<file path="src/rtl/gate_tts_pkg.sv">
// gate_tts_pkg: shared states, output bit positions and golden gate model for the truth-table sequencer
package gate_tts_pkg;
  typedef enum logic [1:0] {IDLE, DRIVE, SAMPLE, DONE} state_t;
  localparam int Y_XOR = 0;
  localparam int Y_NOT = 1;
  localparam int Y_AND = 2;
  localparam int Y_OR  = 3;
  function automatic logic [3:0] expected_y(input logic [1:0] vec);
    logic [3:0] y;
    y[Y_XOR] = vec[0] ^ vec[1];
    y[Y_NOT] = ~vec[0];
    y[Y_AND] = vec[0] & vec[1];
    y[Y_OR]  = vec[0] | vec[1];
    return y;
  endfunction
endpackage

</file>
<file path="src/rtl/gate_tts_dwell_timer.sv">
// gate_tts_dwell_timer: dwell counter with clear/enable and terminal count at DWELL_CYCLES-1
module gate_tts_dwell_timer #(
  parameter int DWELL_CYCLES = 4,
  parameter int CNT_W = 8
) (
  input  logic clk,
  input  logic rst,
  input  logic clr,
  input  logic en,
  output logic tc
);
  logic [CNT_W-1:0] cnt;
  // count while enabled, clear takes priority
  always_ff @(posedge clk or posedge rst)
    if (rst) cnt <= '0;
    else cnt <= clr ? '0 : en ? cnt + 1'b1 : cnt;
  assign tc = cnt == CNT_W'(DWELL_CYCLES - 1);
endmodule

</file>
<file path="src/rtl/gate_truth_table_sequencer.sv">
// gate_truth_table_sequencer: sweeps x0/x1 through all vectors and checks gate outputs (optional err_cnt via GATE_TTS_ERR_CNT_EN)
module gate_truth_table_sequencer
  import gate_tts_pkg::*;
#(
  parameter int DWELL_CYCLES = 4,
  parameter int CNT_W = 8
) (
  input  logic       clk,
  input  logic       rst,
  input  logic       start,
  input  logic       abort,
  output logic [1:0] dut_x,
  input  logic [3:0] dut_y,
  output logic       busy,
  output logic       done,
  output logic       pass,
  output logic [3:0] fail_mask,
  output logic [1:0] fail_vec,
`ifdef GATE_TTS_ERR_CNT_EN
  output logic [2:0] err_cnt,
`endif
  output logic [1:0] vec_idx
);
  state_t state, nxt;
  logic tc;
  logic [1:0] vec_n, fvec_n;
  logic [3:0] mask_n, mism;
  logic pass_n;
`ifdef GATE_TTS_ERR_CNT_EN
  logic [2:0] err_n;
`endif
  gate_tts_dwell_timer #(.DWELL_CYCLES(DWELL_CYCLES), .CNT_W(CNT_W)) u_timer (
    .clk(clk),
    .rst(rst),
    .clr(state != DRIVE),
    .en (state == DRIVE),
    .tc (tc)
  );
  // next state and next values of the result registers
  always_comb begin
    nxt = state;
    vec_n = vec_idx;
    mask_n = fail_mask;
    fvec_n = fail_vec;
    pass_n = pass;
    mism = dut_y ^ expected_y(vec_idx);
`ifdef GATE_TTS_ERR_CNT_EN
    err_n = err_cnt;
`endif
    unique case (state)
      IDLE: if (start && !abort) begin
        nxt = DRIVE;
        vec_n = '0;
        mask_n = '0;
        fvec_n = '0;
        pass_n = 1'b0;
`ifdef GATE_TTS_ERR_CNT_EN
        err_n = '0;
`endif
      end
      DRIVE: nxt = abort ? IDLE : tc ? SAMPLE : DRIVE;
      SAMPLE: if (abort) nxt = IDLE;
      else begin
        mask_n = fail_mask | mism;
        fvec_n = (fail_mask == '0 && mism != '0) ? vec_idx : fail_vec;
        nxt = vec_idx == 2'd3 ? DONE : DRIVE;
        vec_n = vec_idx == 2'd3 ? vec_idx : vec_idx + 2'd1;
        pass_n = vec_idx == 2'd3 && mask_n == '0;
`ifdef GATE_TTS_ERR_CNT_EN
        err_n = err_cnt + 3'(mism != '0);
`endif
      end
      DONE: begin
        nxt = IDLE;
        pass_n = pass && !abort;
      end
    endcase
  end
  // register state and every output from the next-state decision
  always_ff @(posedge clk or posedge rst)
    if (rst) begin
      state <= IDLE;
      dut_x <= '0;
      busy <= 1'b0;
      done <= 1'b0;
      pass <= 1'b0;
      fail_mask <= '0;
      fail_vec <= '0;
      vec_idx <= '0;
`ifdef GATE_TTS_ERR_CNT_EN
      err_cnt <= '0;
`endif
    end else begin
      state <= nxt;
      dut_x <= (nxt == DRIVE || nxt == SAMPLE) ? vec_n : '0;
      busy <= nxt != IDLE;
      done <= nxt == DONE;
      pass <= pass_n;
      fail_mask <= mask_n;
      fail_vec <= fvec_n;
      vec_idx <= vec_n;
`ifdef GATE_TTS_ERR_CNT_EN
      err_cnt <= err_n;
`endif
    end
endmodule
</file>
<file path="config.mk">
export PLATFORM = asap7
export DESIGN_NAME = gate_truth_table_sequencer
export DESIGN_NICKNAME = d
export VERILOG_FILES = /design/src/rtl/gate_tts_pkg.sv /design/src/rtl/gate_tts_dwell_timer.sv /design/src/rtl/gate_truth_table_sequencer.sv
export SDC_FILE = /design/constraint.sdc
export NUM_CORES = 1
export LEC_CHECK = 0
export BUFFER_PORTS_ARGS = -buffer_cell BUFx2_ASAP7_75t_R
export CAP_MARGIN = 0
export CORE_UTILIZATION = 24
export CORNER = BC
export CTS_BUF_LIST = BUFx4_ASAP7_75t_R
export DETAILED_ROUTE_END_ITERATION = 10
export GPL_TIMING_DRIVEN = 0
export SETUP_SLACK_MARGIN = 20.0
export SYNTH_ARGS = -nofsm -noshare
export SYNTH_HDL_FRONTEND = slang
export SYNTH_SLANG_ARGS = --single-unit
</file>
<file path="constraint.sdc">
# times in ps, capacitances in fF
create_clock -name clk -period 310 [get_ports clk]
set_clock_uncertainty 10 [all_clocks]
set_input_delay 15.5 -clock clk [delete_from_list [all_inputs] [get_ports clk]]
set_output_delay 15.5 -clock clk [all_outputs]
set_load 3 [all_outputs]
</file>
==> results.json, run 1 <==
{
  "grt_setup_unrepaired": "false",
  "highest_layer": "M5",
  "r2r_cells": 6,
  "synth_top_area_share_pct": 46.76,
  "globalRouteOverflowTotal": 0,
  "yosysTopAreaCell": "DFFASRHQNx1",
  "vdd_ir_drop_max_mv": 1.571,
  "ys_ff_latch": 23,
  "synth_compound_area_share_pct": 14.00,
  "worstSetupPathType": "reg2reg",
  "yosys_warnings": 1,
  "yosys.area_share.simple_pct": 23.85,
  "root_buffer": "BUFx4",
  "first_pass_iters": 2,
  "final.period_utilization_pct": 72.21,
  "synth-xor-area-share_pct": 6.020,
  "diodes": 0,
  "synth_ff_type": "DFFASRHQNx1",
  "die_area_sq_um": 116.9,
  "finalMaxSlewViolations": 0,
  "wl_m2_um": 134,
  "synth_cell_types": 30,
  "clk_path_buf_depth": 2,
  "synthAdderAreaFrac_pct": 0,
  "fin_crit_ps": 223.8,
  "drc": 0,
  "fin_cells": 249,
  "initial_core_util_pct": 24.67,
  "outcome": "complete, but fails checks",
  "die_width_um": 10.81,
  "placedCellCount": 237,
  "async_flop_share_pct": 100.0,
  "viasPerCell": 5.044,
  "worst-path-max-fanout": 5,
  "dp_hpwl_um": 242.3,
  "io_pins": 21,
  "final_nets": 194,
  "p_leak_nw": 11.55,
  "tightest_slew_ps": 138.8,
  "syn_inst": 132,
  "dr_wl_m4_um": 21,
  "port-buffer-count": 19,
  "core_sq_um": 75.58,
  "yosysSeqAreaShare_pct": 46.76,
  "end_kind": "register",
  "holdWs_ps": -2.805,
  "clk_pin_slew_ps": 21,
  "row_count": 32,
  "placed_cell_area_sq_um": 22.86,
  "fillers": 422,
  "syn-mean-instance-area_sq_um": 0.1413,
  "synth_comb_area_leader": "simple AND/OR/NAND/NOR gates",
  "grt_use_total_pct": 3.613,
  "fmax_ghz": 4.467,
  "place.gp.congestion": 0.5071,
  "clock_latency_ps": 41,
  "drt_wl_total_um": 317,
  "numCtsBuffers": 3,
  "cts_sinks": 23,
  "grt_pass1_vias": 1204,
  "wl_per_cell_um": 1.273,
  "vias": 1256,
  "tns_ps": 0,
  "drv_cap": 0,
  "drt_iter0_drc": 30,
  "dieHeight_um": 10.81,
  "setup_viol": 0,
  "drive_gt1_share_pct": 32.43,
  "synth.area.top_cells": "DFFASRHQNx1, AND3x1, NAND2x1, INVx1, XNOR2x2",
  "cts_tree": "built",
  "r2r_slack_ps": 86,
  "min_path_type": "in2async",
  "violations": "hold timing",
  "dr_wl_m3_um": 149,
  "power_density_mw_per_mm2": 6568,
  "grt_pass1_wl_um": 541,
  "cp.required_ps": 330,
  "antenna_left": 0,
  "postCtsSetupBuffers": 0,
  "hold_viol": 12,
  "arrival_ps": 244,
  "slew_headroom_pct": 56.62,
  "grt_max_degree": 24,
  "area_growth_pct": 27.68,
  "stdcell_area_sq_um": 23.81,
  "cp-start-kind": "register",
  "cts_htree_levels": 1,
  "synth_area_sq_um": 18.65
}
## through the flow
stage	utilization, %	worst slack (ps)	power, mW
after floorplan	-	96.90	0.09204
after global placement	30.25	90.23	0.09753
after detailed placement	30.25	89.23	0.09764
after CTS	31.50	87.27	0.1577
after global routing	31.50	81.00	0.1626
final	31.50	86.16	0.1564
## layout by cell type, fill, tap and decap left out
cell	count
AND5x1	1
OR4x1	1
BUFx4	3
OAI21x1	5
INVx1	19
OAI22x1	3
AO32x1	1
BUFx3	1
BUFx6f	2
XNOR2x2	5
AO21x2	1
OR3x1	9
INVx5	1
BUFx2	30
AND2x4	1
OA211x2	1
NOR2x1	5
AO221x1	2
AOI21x1	1
AO21x1	5
DFFASRHQNx1	23
OR3x2	1
XOR2x2	2
TIEHIx1	23
NAND2x1	10
AND2x2	2
INVx2	4
AND4x1	3
AND3x1	14
OR2x2	2
OA21x2	4
## synth_stat cells (3+ instances only)
cell type,n
OAI21x1,5
NAND2x1,10
OAI22x1,3
OR3x1,9
OA21x2,4
AND3x1,14
INVx2,3
BUFx2,3
AND4x1,3
XNOR2x2,5
NOR2x1,5
AO21x1,5
INVx1,19
DFFASRHQNx1,23
## cells by family (layout without fill, tap and decap cells)
family,after synthesis,count (layout)
other,1,23
AO/OA/AOI/OAI,23,23
AND/OR/NAND/NOR,49,49
XOR/XNOR,7,7
flip-flops,23,23
buffers and inverters,29,60
## routing by layer
metal,track usage [%],vias to the layer above
M7,0,-
M6,0,0
M5,1.222,0
M4,1.176,9
M3,7.065,34
M2,8.168,697
M1,-,516
## worst max-delay path: stages, from the launching register on
cell and delay, ps:
DFFASRHQNx1 58, OR3x2 35, OR2x2 21, OR3x1 27
OR2x2 21, XOR2x2 25, AND2x4 13
## flip-flops by register name, summed over array words and instances (netlist names)
register / flops
u_timer.cnt: 8
fail_mask: 4
dut_x: 2
fail_vec: 2
state: 2
vec_idx: 2
busy: 1
done: 1
pass: 1
## path summary, 6_finish.rpt
kind                                                from                  endpoint
worst min register to register  fail_mask[0]$_DFFE_PP0P_  fail_mask[0]$_DFFE_PP0P_
worst max register to register  u_timer.cnt[0]$_DFF_PP0_  u_timer.cnt[7]$_DFF_PP0_
min in group clk                                dut_y[2]          pass$_DFFE_PP0P_
max in group asynchronous                            rst            busy$_DFF_PP0_
worst min-delay path                                 rst  u_timer.cnt[6]$_DFF_PP0_
worst max-delay path            u_timer.cnt[0]$_DFF_PP0_  u_timer.cnt[7]$_DFF_PP0_
## cell type report
| class | count | area [sq um] | share of cell area [%] |
|---|---|---|---|
| flip-flops and latches | 23 | 8.719 | 36.62 |
| multi-input cells | 79 | 8.179 | 34.35 |
| repair buffers | 27 | 1.968 | 8.267 |
| well taps | 64 | 1.866 | 7.838 |
| inverters | 23 | 1.108 | 4.654 |
| tie cells | 23 | 1.006 | 4.225 |
| plain buffers | 6 | 0.5978 | 2.511 |
| clock buffers | 3 | 0.3062 | 1.286 |
| clock inverters | 1 | 0.05832 | 0.2449 |
## repair_timing
| item | 4_1_cts | 5_1_grt |
|---|---|---|
| hold endpoints to repair | 11 | 0 |
| hold buffers | 8 | 0 |
| gates resized for setup | 0 | 0 |
## report_power, final
part           leakage [nW]  internal, mW  switching, mW
clock network         0.261        0.0244         0.0341
logic                  8.97        0.0133         0.0177
registers              2.32        0.0649        0.00189
total                  11.5         0.103         0.0537
(Power assumes the default switching activity.)
==> inputs of run 2 (changes only) <==
- clock period: 310 -> 219 ps (I/O delays scaled with it)
==> results.json, run 2 (synthesized netlist as in run 1, its figures left out) <==
{
  "outcome": "finished clean",
  "io_pins": 21,
  "first_pass_iters": 2,
  "area_growth_pct": 31.59,
  "r2r-start": "u_timer.cnt[1]$_DFF_PP0_",
  "cts_htree_levels": 1,
  "clk_pin_slew_ps": 19,
  "p_switching_mw": 0.07928,
  "globalRouteOverflowTotal": 0,
  "wl_m2_um": 136,
  "cp-start-kind": "register",
  "worstHoldPathCells": 4,
  "port-buffer-count": 19,
  "crit_top_cell": "OR2x2",
  "p_leak_nw": 12.43,
  "rr_endpoint": "u_timer.cnt[7]$_DFF_PP0_",
  "holdWs_ps": 1.969,
  "dieHeight_um": 10.81,
  "arrival_ps": 213,
  "tns_ps": 0,
  "mostFrequentLayoutCell": "BUFx2",
  "regMostFlops": "u_timer.cnt",
  "crit_slowest_cell": "DFFASRHQNx1",
  "cts_sinks": 23,
  "dr_wl_m3_um": 153,
  "top_regs": "u_timer.cnt x8, fail_mask x4",
  "fillers": 388,
  "row_count": 32,
  "r2r_slack_ps": 25,
  "viasPerCell": 5.194,
  "pwr-share-clk_pct": 37.4,
  "final_nets": 203,
  "finalMaxSlewViolations": 0,
  "hp-start": "start",
  "final.period_utilization_pct": 88.77,
  "postLayoutCoreUtil_pct": 32.47,
  "slew_headroom_pct": 55.30,
  "grt_setup_unrepaired": "false",
  "cp.required_ps": 238,
  "power.share.switching_pct": 34.88,
  "drc": 0,
  "cts_tree": "built",
  "holdPathEnd": "vec_idx[1]$_DFF_PP0_",
  "combinationalPowerShare_pct": 21.5,
  "fmax_ghz": 5.144,
  "grt_use_total_pct": 3.777,
  "worstSetupPathType": "reg2reg",
  "place.gp.congestion": 0.5100,
  "drt_iter0_drc": 31,
  "worst_path_dominant_cell_family": "simple AND/OR/NAND/NOR gates",
  "fin_crit_ps": 194.4,
  "grt_max_degree": 24,
  "core_sq_um": 75.58,
  "drv_cap": 0,
  "final_cell_mix": "BUFx2, DFFASRHQNx1, TIEHIx1",
  "wl_per_cell_um": 1.291,
  "grt_pass1_wl_um": 560,
  "initial_core_util_pct": 24.67,
  "min_path_type": "in2reg",
  "clk_path_buf_depth": 2,
  "seqPwrFrac_pct": 41.1,
  "die_area_sq_um": 116.9,
  "power_density_mw_per_mm2": 9262,
  "cpPeakStageDelay_ps": 46,
  "worst-path-max-fanout": 3,
  "setup_viol": 0,
  "antenna_left": 0,
  "path_buf_inv": 0,
  "drive_gt1_share_pct": 35.57,
  "grt_pass1_vias": 1240,
  "dr_wl_m4_um": 29,
  "tightest_slew_ps": 143.1,
  "hold_viol": 0,
  "p_int_mw": 0.1480,
  "clock_latency_ps": 40,
  "die_width_um": 10.81,
  "vias": 1340,
  "diodes": 0,
  "end_kind": "register",
  "path_cells": "OR3x2, OR2x2, OR3x1, OR2x2, XOR2x2, AND2x4",
  "cts-resized-gates": 0,
  "largest_reg_flops": 8,
  "numCtsBuffers": 3,
  "vdd_ir_drop_max_mv": 2.405,
  "r2r_cells": 6,
  "dp_hpwl_um": 253.5,
  "drt_wl_total_um": 333,
  "root_buffer": "BUFx4"
}
[run 2: changes by cell type in the layout (fill, tap and decap cells not counted)]
cell	delta
BUFx3	+5
BUFx2	+4
[run 2: area by class of cell]
class	count	area (sq um)	share of cell area, %
buffer	6	0.5978	2.436
clock buffer	3	0.3062	1.248
clock inverter	1	0.05832	0.2377
inverter	23	1.108	4.516
multi-input combinational	79	8.179	33.33
sequential	23	8.719	35.53
tap	64	1.866	7.605
tie	23	1.006	4.100
timing repair buffer	36	2.697	10.99
[run 2: worst max path at each step]
stage / from / end / slack [ps] / cells past startpoint
after CTS: u_timer.cnt[1]$_DFF_PP0_ / u_timer.cnt[7]$_DFF_PP0_ / 21 / 6
after detailed placement: u_timer.cnt[0]$_DFF_PP0_ / u_timer.cnt[7]$_DFF_PP0_ / 3 / 6
after floorplan: u_timer.cnt[0]$_DFF_PP0_ / u_timer.cnt[7]$_DFF_PP0_ / 10 / 6
final: u_timer.cnt[1]$_DFF_PP0_ / u_timer.cnt[7]$_DFF_PP0_ / 25 / 6
after global routing: u_timer.cnt[1]$_DFF_PP0_ / u_timer.cnt[7]$_DFF_PP0_ / 20 / 6
after global placement: u_timer.cnt[0]$_DFF_PP0_ / u_timer.cnt[7]$_DFF_PP0_ / 4 / 6
[run 2: power groups by stage]
| stage | Sequential, mW | Combinational [mW] | Clock, mW |
|---|---|---|---|
| floorplan | 0.0972 | 0.0330 | 0 |
| global placement | 0.0975 | 0.0407 | 0 |
| detailed placement | 0.0975 | 0.0408 | 0 |
| CTS | 0.0933 | 0.0490 | 0.0867 |
| global route | 0.0934 | 0.0515 | 0.0892 |
| finish | 0.0934 | 0.0488 | 0.0851 |
[run 2: layer usage]
| metal | GRT usage (%) | vias up | share of wire, % |
|---|---|---|---|
| M1 | - | 534 | - |
| M2 | 8.504 | 731 | 41 |
| M3 | 7.311 | 63 | 46 |
| M4 | 0.9626 | 12 | 8.7 |
| M5 | 1.704 | 0 | 3.9 |
| M6 | 0 | 0 | 0 |
| M7 | 0 | - | 0 |
[run 2: stage by stage]
| stage | cells | setup WS (ps) | instance area (sq um) | total power [mW] |
|---|---|---|---|---|
| finish | 258 | 24.60 | 24.54 | 0.2273 |
| global route | 258 | 20.33 | 24.54 | 0.2341 |
| CTS | 257 | 21.23 | 24.45 | 0.2290 |
| detailed placement | 237 | 3.481 | 22.86 | 0.1383 |
| global placement | 237 | 3.865 | 22.86 | 0.1382 |
| floorplan | 154 | 9.937 | 19.61 | 0.1303 |
[run 2: worst min-delay path, stage by stage]
cell,delay [ps]
BUFx2,10
BUFx2,16
NAND2x1,10
AO21x1,17
[run 2: repair_timing]
action,in CTS,in global routing
pin swaps,2,1
hold buffers,12,0
setup buffers,4,1
endpoints found under the setup margin,1,1
hold endpoints to repair,36,0
==> inputs of run 3 (changes only) <==
- CELL_PAD_IN_SITES_DETAIL_PLACEMENT: not set -> 0
- CELL_PAD_IN_SITES_GLOBAL_PLACEMENT: not set -> 1
- PLACE_DENSITY_LB_ADDON: not set -> 0.1
==> results.json, run 3 (synthesized netlist as in run 1, its figures left out) <==
{
  "cts_sinks": 23,
  "placedCellCount": 237,
  "r2r-start": "u_timer.cnt[0]$_DFF_PP0_",
  "finalMaxSlewViolations": 0,
  "diodes": 0,
  "drc": 0,
  "row_count": 32,
  "port-buffer-count": 19,
  "hp-start": "start",
  "clk_pin_slew_ps": 21,
  "root_buffer": "BUFx4",
  "numCtsBuffers": 3,
  "end_kind": "register",
  "worstSetupPathType": "reg2reg",
  "viasPerCell": 5.278,
  "p_switching_mw": 0.08292,
  "dr_wl_m4_um": 23,
  "core_sq_um": 75.58,
  "drt_wl_total_um": 373,
  "die_width_um": 10.81,
  "final_nets": 204,
  "first_pass_iters": 4,
  "fmax_ghz": 5.199,
  "io_pins": 21,
  "drv_cap": 0,
  "grt_pass1_vias": 1287,
  "slew_headroom_pct": 54.17,
  "arrival_ps": 211,
  "final.period_utilization_pct": 87.83,
  "hold_viol": 0,
  "combinationalPowerShare_pct": 21.3,
  "grt_setup_unrepaired": "false",
  "p_int_mw": 0.1479,
  "worst-path-max-fanout": 2,
  "vdd_ir_drop_max_mv": 2.374,
  "initial_core_util_pct": 24.67,
  "pwr-share-clk_pct": 38.3,
  "vias": 1367,
  "final_cell_mix": "BUFx2, DFFASRHQNx1, TIEHIx1",
  "power_density_mw_per_mm2": 9375,
  "grt_use_total_pct": 4.116,
  "drt_iter0_drc": 18,
  "setup_viol": 0,
  "p_leak_nw": 12.59,
  "fin_cells": 259,
  "largest_reg_flops": 8,
  "cp.required_ps": 237,
  "r2r_slack_ps": 27,
  "area_growth_pct": 32.05,
  "fin_crit_ps": 192.3,
  "grt_max_degree": 24,
  "globalRouteOverflowTotal": 0,
  "cp-start-kind": "register",
  "seqPwrFrac_pct": 40.4,
  "tightest_slew_ps": 146.7,
  "place.gp.congestion": 0.5174,
  "grt_pass1_wl_um": 589,
  "tns_ps": 0,
  "min_path_type": "in2reg",
  "mostFrequentLayoutCell": "BUFx2",
  "clk_path_buf_depth": 2,
  "regMostFlops": "u_timer.cnt",
  "fillers": 393,
  "die_area_sq_um": 116.9,
  "drive_gt1_share_pct": 35.90,
  "antenna_left": 0,
  "wl_per_cell_um": 1.440,
  "power.share.switching_pct": 35.92,
  "clock_latency_ps": 41,
  "wl_m2_um": 144,
  "top_regs": "u_timer.cnt x8, fail_mask x4",
  "cts_tree": "built",
  "cts_htree_levels": 1,
  "cp-startpoint": "u_timer.cnt[0]$_DFF_PP0_",
  "dr_wl_m3_um": 190,
  "dieHeight_um": 10.81,
  "dp_hpwl_um": 269.8,
  "outcome": "finished clean"
}
==> run 3: layout make-up <==
cell class / instances / area, sq um / share of cell area, %
Sequential cell: 23 / 8.719 / 35.41
Clock buffer: 3 / 0.3062 / 1.243
Multi-Input combinational cell: 79 / 8.179 / 33.21
Inverter: 23 / 1.108 / 4.500
Clock inverter: 1 / 0.05832 / 0.2368
Buffer: 6 / 0.5978 / 2.427
Tap cell: 64 / 1.866 / 7.578
Timing Repair Buffer: 37 / 2.785 / 11.31
Tie cell: 23 / 1.006 / 4.085
==> run 3: per-stage QoR <==
stage	power (mW)	setup WS [ps]	hold WS [ps]	area, sq um	utilization (%)
final	0.2309	26.66	0.4777	24.63	32.58
after floorplan	0.1303	9.937	11.18	19.61	-
after global routing	0.2390	20.75	0.4421	24.63	32.58
after global placement	0.1384	3.061	20.91	22.86	30.25
after CTS	0.2335	21.57	0.08284	24.54	32.47
after detailed placement	0.1387	2.585	21.20	22.86	30.25
==> run 3: routing by layer <==
metal  part of all wire, %  global-route usage, %  vias up
M1                       -                      -      536
M2                      39                  8.523      760
M3                      51                  8.653       53
M4                     6.2                  1.141       18
M5                     3.8                  1.667        0
M6                       0                      0        0
M7                       0                      0        -
==> run 3: worst max-delay path, stage by stage, from the launching register on <==
cell,delay (ps)
DFFASRHQNx1,46
OR3x2,27
OR2x2,18
OR3x1,22
OR2x2,19
XOR2x2,24
AND2x4,13
==> run 3: what timing repair did <==
action | CTS | global route
setup endpoints to repair | 1 | 1
setup buffers | 5 | 1
gates cloned | 0 | 0
hold buffers | 12 | 0
gates resized for setup | 0 | 0
endpoints found under the hold margin | 36 | 0
pin swaps | 2 | 1
==> run 3: power groups by stage <==
stage	Sequential, mW	Clock (mW)	Combinational, mW
floorplan	0.0972	0	0.0330
global placement	0.0974	0	0.0410
detailed placement	0.0975	0	0.0412
CTS	0.0932	0.0909	0.0494
global route	0.0932	0.0940	0.0518
finish	0.0932	0.0885	0.0492
==> run 3: worst paths after layout <==
kind / end / cells past startpoint
max: u_timer.cnt[7]$_DFF_PP0_ / 6
min: vec_idx[1]$_DFF_PP0_ / 4
max reg2reg: u_timer.cnt[7]$_DFF_PP0_ / 6
min reg2reg: fail_mask[1]$_DFFE_PP0P_ / 1
max in group asynchronous: vec_idx[1]$_DFF_PP0_ / 3
min in group asynchronous: fail_mask[0]$_DFFE_PP0P_ / 3
